**src/rtl/bram_pkg.sv**
```systemverilog
`default_nettype none
// ============================================================================
// Module      : bram_pkg
// Description : Shared types and constants for the simple-dual-port BRAM
//               controller: FSM state encoding, read-during-write mode codes
//               and a parameter legality check used at elaboration time.
// Revision    : 1.0 - initial release
// ============================================================================
package bram_pkg;

    // Clear engine state. CLEAR is the reset state.
    typedef enum logic [0:0] {
        CLEAR = 1'b0,
        READY = 1'b1
    } state_t;

    // Same-address read-during-write result selection.
    localparam int RDW_OLD = 0;
    localparam int RDW_NEW = 1;

    // True when the parameter set describes a buildable memory.
    function automatic bit params_legal(
        input int data_w,
        input int addr_w,
        input int depth,
        input int read_lat,
        input int rdw_mode
    );
        return (data_w >= 1) && (data_w <= 64) &&
               (addr_w >= 1) && (addr_w <= 30) &&
               (depth >= 1) && (depth <= (1 << addr_w)) &&
               ((read_lat == 1) || (read_lat == 2)) &&
               ((rdw_mode == RDW_OLD) || (rdw_mode == RDW_NEW));
    endfunction

endpackage
`default_nettype wire

```
**src/rtl/bram_clr_ctrl.sv**
```systemverilog
`default_nettype none
// ============================================================================
// Module      : bram_clr_ctrl
// Description : Clear engine for bram_sdp_ctrl. Walks every word writing zero
//               after reset or on request, and otherwise forwards in-range
//               user writes to the array write port.
// Ports       : clk, rst (async, active-low)
//               i_clr            - clear request, honoured only in READY
//               i_we/i_waddr/i_wdata - user write request
//               o_busy           - clear engine running
//               o_mem_we/o_mem_addr/o_mem_wdata - array write port
// Revision    : 1.0 - initial release
// ============================================================================
module bram_clr_ctrl
    import bram_pkg::*;
#(
    parameter int DATA_W = 10,
    parameter int ADDR_W = 6,
    parameter int DEPTH  = 64
) (
    input  logic              clk,
    input  logic              rst,
    input  logic              i_clr,
    input  logic              i_we,
    input  logic [ADDR_W-1:0] i_waddr,
    input  logic [DATA_W-1:0] i_wdata,
    output logic              o_busy,
    output logic              o_mem_we,
    output logic [ADDR_W-1:0] o_mem_addr,
    output logic [DATA_W-1:0] o_mem_wdata
);

    localparam logic [ADDR_W-1:0] c_last_addr = ADDR_W'(DEPTH - 1);
    // One extra bit so DEPTH == 2**ADDR_W is representable.
    localparam logic [ADDR_W:0]   c_depth     = (ADDR_W + 1)'(DEPTH);

    state_t            r_state;
    logic [ADDR_W-1:0] r_cnt;
    logic              w_wr_in_range;

    always_ff @(posedge clk or negedge rst) begin
        if (!rst) begin
            r_state <= CLEAR;
            r_cnt   <= '0;
        end else begin
            case (r_state)
                CLEAR: begin
                    // Requests arriving here are ignored; the walk never restarts.
                    if (r_cnt == c_last_addr) begin
                        r_state <= READY;
                        r_cnt   <= '0;
                    end else begin
                        r_cnt <= r_cnt + 1'b1;
                    end
                end
                READY: begin
                    if (i_clr) begin
                        r_state <= CLEAR;
                        r_cnt   <= '0;
                    end
                end
                default: begin
                    r_state <= CLEAR;
                    r_cnt   <= '0;
                end
            endcase
        end
    end

    assign w_wr_in_range = ({1'b0, i_waddr} < c_depth);
    assign o_busy        = (r_state == CLEAR);

    // The engine owns the write port while busy; user writes beyond DEPTH vanish.
    assign o_mem_we    = o_busy ? 1'b1  : (i_we && w_wr_in_range);
    assign o_mem_addr  = o_busy ? r_cnt : i_waddr;
    assign o_mem_wdata = o_busy ? '0    : i_wdata;

endmodule
`default_nettype wire

```
**src/rtl/bram_sdp_ctrl.sv**
```systemverilog
`default_nettype none
// ============================================================================
// Module      : bram_sdp_ctrl
// Description : Parametrised simple-dual-port block RAM, single clock, with
//               1 or 2 cycle read latency, selectable read-during-write
//               result, out-of-range address handling and a clear engine.
// Ports       : clk, rst (async, active-low)
//               i_clr, o_busy          - clear request / engine running
//               i_we, i_waddr, i_wdata - write port
//               i_re, i_raddr          - read request
//               o_rdata, o_rvalid      - read result and one-cycle qualifier
// Revision    : 1.0 - initial release
// ============================================================================
module bram_sdp_ctrl
    import bram_pkg::*;
#(
    parameter int DATA_W   = 10,
    parameter int ADDR_W   = 6,
    parameter int DEPTH    = 64,
    parameter int READ_LAT = 1,
    parameter int RDW_MODE = 0
) (
    input  logic              clk,
    input  logic              rst,
    input  logic              i_clr,
    output logic              o_busy,
    input  logic              i_we,
    input  logic [ADDR_W-1:0] i_waddr,
    input  logic [DATA_W-1:0] i_wdata,
    input  logic              i_re,
    input  logic [ADDR_W-1:0] i_raddr,
    output logic [DATA_W-1:0] o_rdata,
    output logic              o_rvalid
);

    localparam logic [ADDR_W:0] c_depth = (ADDR_W + 1)'(DEPTH);

    generate
        if (!params_legal(DATA_W, ADDR_W, DEPTH, READ_LAT, RDW_MODE)) begin : g_param_check
            $error("bram_sdp_ctrl: illegal DATA_W/ADDR_W/DEPTH/READ_LAT/RDW_MODE");
        end
    endgenerate

    logic              w_busy;
    logic              w_mem_we;
    logic [ADDR_W-1:0] w_mem_addr;
    logic [DATA_W-1:0] w_mem_wdata;

    bram_clr_ctrl #(
        .DATA_W (DATA_W),
        .ADDR_W (ADDR_W),
        .DEPTH  (DEPTH)
    ) u_clr_ctrl (
        .clk         (clk),
        .rst         (rst),
        .i_clr       (i_clr),
        .i_we        (i_we),
        .i_waddr     (i_waddr),
        .i_wdata     (i_wdata),
        .o_busy      (w_busy),
        .o_mem_we    (w_mem_we),
        .o_mem_addr  (w_mem_addr),
        .o_mem_wdata (w_mem_wdata)
    );

    assign o_busy = w_busy;

    // Storage carries no reset; the clear engine zeroes it.
    logic [DATA_W-1:0] r_mem [0:DEPTH-1];

    always_ff @(posedge clk) begin
        if (w_mem_we) begin
            r_mem[w_mem_addr] <= w_mem_wdata;
        end
    end

    logic              w_rd_acc;
    logic              w_rd_in_range;
    logic              w_bypass;
    logic [DATA_W-1:0] w_rd_word;

    assign w_rd_acc      = i_re && !w_busy;
    assign w_rd_in_range = ({1'b0, i_raddr} < c_depth);
    // Write-first: a same-cycle write to the read address wins. An
    // out-of-range write can only match an out-of-range read, which reads 0.
    assign w_bypass      = (RDW_MODE == RDW_NEW) && i_we && (i_waddr == i_raddr);

    always_comb begin
        w_rd_word = '0;
        if (w_rd_in_range) begin
            w_rd_word = w_bypass ? i_wdata : r_mem[i_raddr];
        end
    end

    // First read stage: data captured at sample time, held when idle.
    logic [DATA_W-1:0] r_rdata_s1;
    logic              r_rvalid_s1;

    always_ff @(posedge clk or negedge rst) begin
        if (!rst) begin
            r_rdata_s1  <= '0;
            r_rvalid_s1 <= 1'b0;
        end else begin
            r_rvalid_s1 <= w_rd_acc;
            if (w_rd_acc) begin
                r_rdata_s1 <= w_rd_word;
            end
        end
    end

    generate
        if (READ_LAT == 2) begin : g_lat2
            logic [DATA_W-1:0] r_rdata_s2;
            logic              r_rvalid_s2;

            always_ff @(posedge clk or negedge rst) begin
                if (!rst) begin
                    r_rdata_s2  <= '0;
                    r_rvalid_s2 <= 1'b0;
                end else begin
                    r_rvalid_s2 <= r_rvalid_s1;
                    if (r_rvalid_s1) begin
                        r_rdata_s2 <= r_rdata_s1;
                    end
                end
            end

            assign o_rdata  = r_rdata_s2;
            assign o_rvalid = r_rvalid_s2;
        end else begin : g_lat1
            assign o_rdata  = r_rdata_s1;
            assign o_rvalid = r_rvalid_s1;
        end
    endgenerate

endmodule
`default_nettype wire

```
**config.mk**
```make
export PLATFORM = asap7
export DESIGN_NAME = bram_sdp_ctrl
export DESIGN_NICKNAME = d
export VERILOG_FILES = /design/src/rtl/bram_pkg.sv /design/src/rtl/bram_clr_ctrl.sv /design/src/rtl/bram_sdp_ctrl.sv
export SDC_FILE = /design/constraint.sdc
export NUM_CORES = 1
export LEC_CHECK = 0
export BUFFER_PORTS_ARGS = -buffer_cell BUFx2_ASAP7_75t_R
export CAP_MARGIN = 20
export CORE_ASPECT_RATIO = 0.6
export CORE_MARGIN = 3
export CORE_UTILIZATION = 60
export CORNER = BC
export DETAILED_ROUTE_END_ITERATION = 7
export GPL_TIMING_DRIVEN = 0
export PLACE_DENSITY = 0.79
export SYNTH_ARGS = -nofsm -noshare
export SYNTH_HDL_FRONTEND = slang
export SYNTH_SLANG_ARGS = --single-unit
```
**constraint.sdc**
```tcl
# times in ps, capacitances in fF
create_clock -name clk -period 325 [get_ports clk]
set_clock_uncertainty 20 [all_clocks]
set_input_delay 32.5 -clock clk [delete_from_list [all_inputs] [get_ports clk]]
set_output_delay 32.5 -clock clk [all_outputs]
set_load 5 [all_outputs]
```
==> impl_metrics.json, run 1 <==
{
  "fin_util": 0.651,
  "cts_made_buffers": 30,
  "rows": 77,
  "slew_headroom": 0.665,
  "critical_path_class": "register to register",
  "antenna_cells": 0,
  "cp_top_family": "simple AND/OR/NAND/NOR gates",
  "power_density_mw_per_mm2": 30800,
  "dpl.hpwl_um": 10800,
  "synth-compound-area-share": 0.273,
  "drt-total-wl_um": 14900,
  "totalPowerFinal_mw": 14.7,
  "vias": 35700,
  "clk_pin_slew_ps": 20,
  "startpoint_type": "register",
  "slowest_stage": "AOI22x1",
  "hold_ws_ps": 1.72,
  "finalInstanceArea_um2": 478,
  "core_area_um2": 735,
  "rsz0062_at_grt": "no",
  "yosysWarnings": 1,
  "cts_max_level": 1,
  "finalSetupViolCount": 0,
  "irDropWorstVdd_mv": 10.5,
  "fillers": 3573,
  "hold_start": "i_waddr[4]",
  "synthXorXnorAreaFrac": 0.000710,
  "final-max-slew-violation-count": 0,
  "startpoint": "u_clr_ctrl.r_state",
  "fin_crit_ps": 309,
  "multi_input_area_um2": 222,
  "dieArea_mm2": 0.00113,
  "comb_power_share": 0.361,
  "yosys_most_used_dff": "DFFHQNx1",
  "overflow": 0,
  "wl_per_cell_um": 3.86,
  "grt_pass1_wl_um": 20200,
  "grt_use_m2": 0.333,
  "grt_max_degree": 29,
  "switching_share": 0.328,
  "stdcell_count": 3848,
  "use_m3": 0.260,
  "wl_m3_um": 6000,
  "post_cts_resize_count": 0,
  "min_path_type": "primary input to register",
  "drtAntennaViolNets": 0,
  "crit_arrival_ps": 363,
  "post-route-drc-count": 0,
  "ioPinCount": 39,
  "syn_avg_cell_area_um2": 0.129,
  "grt_pass1_vias": 29800,
  "fin_tns_setup_ps": 0,
  "dp_slack_ps": 31.1,
  "p_int_mw": 9.91,
  "postCtsSetupBuffers": 0,
  "dpl.cell_count": 3745,
  "fp.dieW_um": 41.4,
  "slowest_delay_ps": 50,
  "m4_usage": 0.111,
  "area_growth_pct": 5.90,
  "clock_path_buffers": 3,
  "io_buffers": 34,
  "dr.pass1.iters": 4,
  "min_period_over_period": 0.949,
  "path_max_fanout": 10,
  "tightest_slew_ps": 107,
  "r2r_start": "u_clr_ctrl.r_state",
  "path_cells": "BUFx6f > BUFx2 > OR3x1 > AOI22x1 > AND4x1 > BUFx3 > NOR2x1 > AO21x1",
  "place_area_um2": 461,
  "avgViaCountPerCell": 9.29,
  "gp_congestion": 0.698,
  "max_cap_violations": 0,
  "status": "finished, final reports clean",
  "regArea_um2": 193,
  "tritoncts": "built",
  "fin_nets": 3658,
  "fin_ws_ps": 16.5,
  "initial_utilization": 0.614,
  "synth_area_um2": 452,
  "max_freq_mhz": 3240,
  "numClockSinks": 658,
  "ys_types": 35,
  "hold_viol": 0,
  "end_kind": "register",
  "synthSimpleGateAreaFrac": 0.218,
  "grt_usage": 0.151,
  "synth_comb_area_leader": "compound AO/OA/AOI/OAI gates",
  "drt-m2-wl_um": 4540,
  "cp_data_required_time_ps": 380,
  "drive_above_1_share": 0.261,
  "ys_seq_elements": 658,
  "wl_m4_um": 3550,
  "pwr-share-clk": 0.156,
  "cts_root_buffer": "BUFx8",
  "first_iter_violations": 1102,
  "pwr-share-seq": 0.482,
  "synth_fa_ha_area_frac": 0,
  "grt.busiest_layer": "M2",
  "p_sw_mw": 4.83,
  "fp.dieH_um": 27.3,
  "ys_seq_area_frac": 0.428,
  "p_leak_nw": 286,
  "critPathBufInv": 3,
  "clk_latency_ps": 89,
  "synthArstFlopShare": 0.0274,
  "synth_cells": 3501
}
==> power groups by stage <==
stage                     sequential (mW)  combinational [mW]  clock [mW]
after floorplan                      7.07                4.54           0
after global placement               7.18                5.09           0
after detailed placement             7.20                5.18           0
after CTS                            7.10                5.22        2.27
after global routing                 7.18                5.47        2.34
final                                7.11                5.33        2.30
==> sequential cells by signal (all words and copies together), names as in the netlist <==
name,cells
u_clr_ctrl.r_state,1
o_rdata,10
o_rvalid,1
u_clr_ctrl.r_cnt,6
r_mem,640
==> logic make-up (layout without fill, tap and decap cells) <==
| kind of cell | after synthesis | in the layout |
|---|---|---|
| xor gates and xnor gates | 2 | 2 |
| and+or+nand+nor | 1117 | 1117 |
| DFF | 658 | 658 |
| AOI/OAI and AO/OA | 1180 | 1180 |
| other | 1 | 18 |
| buffers and inverters | 543 | 680 |
==> cells in the final DEF, fill, tap and decap left out, types with 34 or more instances in the layout <==
| cell type | Yosys | final |
|---|---|---|
| AND4x1 | 49 | 49 |
| BUFx2 | 223 | 312 |
| AO21x1 | 672 | 672 |
| OA21x2 | 66 | 66 |
| NAND2x1 | 193 | 193 |
| DFFHQNx1 | 640 | 640 |
| AO221x1 | 54 | 54 |
| AND2x2 | 34 | 34 |
| OAI21x1 | 112 | 112 |
| OR3x1 | 42 | 42 |
| NOR2x1 | 645 | 645 |
| OA211x2 | 212 | 212 |
| INVx1 | 203 | 203 |
| OR2x2 | 127 | 127 |
| BUFx3 | 96 | 96 |
==> area by class of cell <==
cell class / instances / share of cell area
tie cells: 18 / 0.00165
well taps: 193 / 0.0118
clock inverters: 3 / 0.000975
plain buffers: 337 / 0.0568
multi-input cells: 2299 / 0.464
repair buffers: 81 / 0.0123
clock buffers: 53 / 0.0291
inverters: 206 / 0.0190
flip-flops and latches: 658 / 0.404
==> path summary, 6_finish.rpt <==
kind                                       endpoint  slack (ps)  cells past startpoint
worst max register to register         r_mem[63][6]          16                      8
max in group asynchronous                o_rdata[6]         245                      8
min in group asynchronous       u_clr_ctrl.r_cnt[5]           7                      8
worst min-delay path                   r_mem[40][3]           2                      5
worst min register to register  u_clr_ctrl.r_cnt[5]          25                      1
worst max-delay path                   r_mem[63][6]          16                      8
==> per-layer routing <==
layer | up-vias | share of wire
M1 | 12000 | -
M2 | 18900 | 0.31
M3 | 4280 | 0.40
M4 | 505 | 0.24
M5 | 89 | 0.039
M6 | 4 | 0.012
M7 | - | 0.00081
==> repair_timing <==
action | 4_1_cts | 5_1_grt
endpoints found under the hold margin | 109 | 0
endpoints found under the setup margin | 0 | 0
hold buffers | 47 | 0
==> worst min-delay path, delay by kind of cell <==
family	cells	cell delay, ps
AOI/OAI and AO/OA	2	33
buffers and inverters	2	33
and+or+nand+nor	1	19
==> cells in the mapped netlist (2+ instances only) <==
library cell / number / area share
OAI21x1: 112 / 0.029
INVx1: 203 / 0.020
DFFHQNx1: 640 / 0.41
OR3x1: 42 / 0.0081
AO31x2: 6 / 0.0031
OA221x2: 19 / 0.0098
NOR2x1: 645 / 0.12
OA211x2: 212 / 0.055
AO32x1: 4 / 0.0010
BUFx3: 96 / 0.019
OA21x2: 66 / 0.015
NAND2x1: 193 / 0.037
AO221x1: 54 / 0.017
BUFx2: 223 / 0.036
BUFx6f: 9 / 0.0029
OA222x2: 3 / 0.0012
AND4x1: 49 / 0.011
AO21x1: 672 / 0.13
AND3x1: 17 / 0.0033
OR2x2: 127 / 0.025
AOI22x1: 2 / 0.00065
INVx2: 2 / 0.00026
AND2x2: 34 / 0.0066
OR4x1: 10 / 0.0023
BUFx4f: 8 / 0.0021
AOI21x1: 4 / 0.0010
DFFASRHQNx1: 18 / 0.015
OA22x2: 8 / 0.0026
XNOR2x2: 2 / 0.00071
AOI211x1: 16 / 0.0062
(Power assumes the default switching activity.)
==> run 2: changes to the inputs <==
- CORE_MARGIN: 3 -> default
==> impl_metrics.json, run 2 (synthesized netlist as in run 1, its figures left out) <==
{
  "cts_made_buffers": 30,
  "pwr-share-seq": 0.481,
  "area_growth_pct": 6.00,
  "tritoncts": "built",
  "ioPinCount": 39,
  "tightest_slew_ps": 98.4,
  "clock_path_buffers": 3,
  "max_freq_mhz": 3320,
  "max_cap_violations": 0,
  "clk_latency_ps": 85,
  "grt_usage": 0.200,
  "fin_nets": 3662,
  "hold_viol": 0,
  "p_leak_nw": 286,
  "post_cts_resize_count": 0,
  "numClockSinks": 658,
  "min_path_type": "primary input to register",
  "cts_root_buffer": "BUFx8",
  "fp.dieH_um": 23.3,
  "switching_share": 0.329,
  "dr.pass1.iters": 6,
  "dieArea_um2": 870,
  "dpl.hpwl_um": 10700,
  "dpl.cell_count": 3748,
  "end_kind": "register",
  "p_sw_mw": 4.87,
  "core_area_um2": 745,
  "largest_register": "r_mem",
  "initial_utilization": 0.606,
  "cts_max_level": 1,
  "clk_pin_slew_ps": 17,
  "first_iter_violations": 1077,
  "totalPowerFinal_mw": 14.8,
  "rows": 78,
  "min_period_over_period": 0.926,
  "overflow": 0,
  "power_density_mw_per_mm2": 30900,
  "status": "finished, final reports clean",
  "fp.dieW_um": 37.4,
  "drive_above_1_share": 0.262,
  "io_buffers": 34,
  "startpoint_type": "register",
  "vias": 35900,
  "rsz0062_at_grt": "no",
  "path_max_fanout": 10,
  "crit_arrival_ps": 356,
  "critical_path_class": "register to register",
  "fin_tns_setup_ps": 0,
  "final-max-slew-violation-count": 0,
  "comb_power_share": 0.362,
  "drt-total-wl_um": 15000,
  "final_cell_mix": "AO21x1 (672), NOR2x1 (645), DFFHQNx1 (640), BUFx2 (309), OA211x2 (212)",
  "gp_congestion": 0.715,
  "fin_crit_ps": 301,
  "slew_headroom": 0.692,
  "cp_data_required_time_ps": 379,
  "finalSetupViolCount": 0,
  "layout_commonest_cell": "AO21x1",
  "grt_pass1_vias": 30000,
  "p_int_mw": 9.94,
  "wl_per_cell_um": 3.89,
  "stdcell_count": 3853,
  "grt_pass1_wl_um": 20300,
  "grt_max_degree": 29,
  "largest_reg_flops": 640,
  "drtAntennaViolNets": 0,
  "antenna_cells": 0,
  "pwr-share-clk": 0.158,
  "irDropWorstVdd_mv": 12.5,
  "avgViaCountPerCell": 9.32,
  "post-route-drc-count": 0,
  "fillers": 3594
}
## run 2: final cells by class
type	instances	area (um2)	share of cell area
clock buffer	47	13.9	0.0291
multi-input combinational	2299	222	0.464
sequential	658	193	0.404
inverter	206	9.07	0.0189
timing repair buffer	85	6.20	0.0129
buffer	337	27.2	0.0567
clock inverter	7	0.539	0.00113
tap	196	5.72	0.0119
tie	18	0.787	0.00164
## run 2: worst max-delay path, cell delays in order (launching register included)
cell and delay [ps]:
DFFASRHQNx1 48, BUFx6f 19, BUFx2 26, OR3x1 31, AOI22x1 46, AND4x1 31
BUFx3 25, NOR2x1 12, AO21x1 17
## run 2: timing repair
action	CTS	global route
setup buffers	0	0
setup endpoints to repair	0	0
hold endpoints to repair	113	1
hold buffers	50	1
## run 2: power by group through the flow
| stage | combinational [mW] | sequential [mW] | clock, mW |
|---|---|---|---|
| floorplan | 4.54 | 7.07 | 0 |
| global placement | 5.10 | 7.18 | 0 |
| detailed placement | 5.19 | 7.21 | 0 |
| CTS | 5.23 | 7.11 | 2.31 |
| global route | 5.48 | 7.18 | 2.38 |
| finish | 5.35 | 7.12 | 2.33 |
## run 2: final timing paths
check / cells past startpoint / slack, ps / start / endpoint
max: 8 / 24 / u_clr_ctrl.r_state / r_mem[55][8]
max in group asynchronous: 9 / 223 / rst / o_rdata[8]
min: 5 / 3 / i_wdata[0] / r_mem[23][0]
max reg2reg: 8 / 24 / u_clr_ctrl.r_state / r_mem[55][8]
min in group asynchronous: 8 / 12 / rst / o_rdata[1]
min reg2reg: 1 / 25 / u_clr_ctrl.r_cnt[5] / u_clr_ctrl.r_cnt[5]
## run 2: per-stage QoR
step | utilization | setup WS, ps | hold slack [ps] | cell area (um2)
after floorplan | - | 65.0 | -4.40 | 452
after global placement | 0.618 | 33.2 | 20.2 | 461
after detailed placement | 0.618 | 31.1 | 20.9 | 461
after CTS | 0.643 | 34.2 | 0.136 | 479
after global routing | 0.643 | 27.4 | 1.30 | 479
final | 0.643 | 23.9 | 3.10 | 479
## run 2: routing by layer
metal	wire (um)	track usage	up-vias
M1	-	-	12000
M2	4530	0.455	18900
M3	6120	0.349	4387
M4	3650	0.142	527
M5	515	0.0410	94
M6	145	0.00641	8
M7	12	0.00110	-
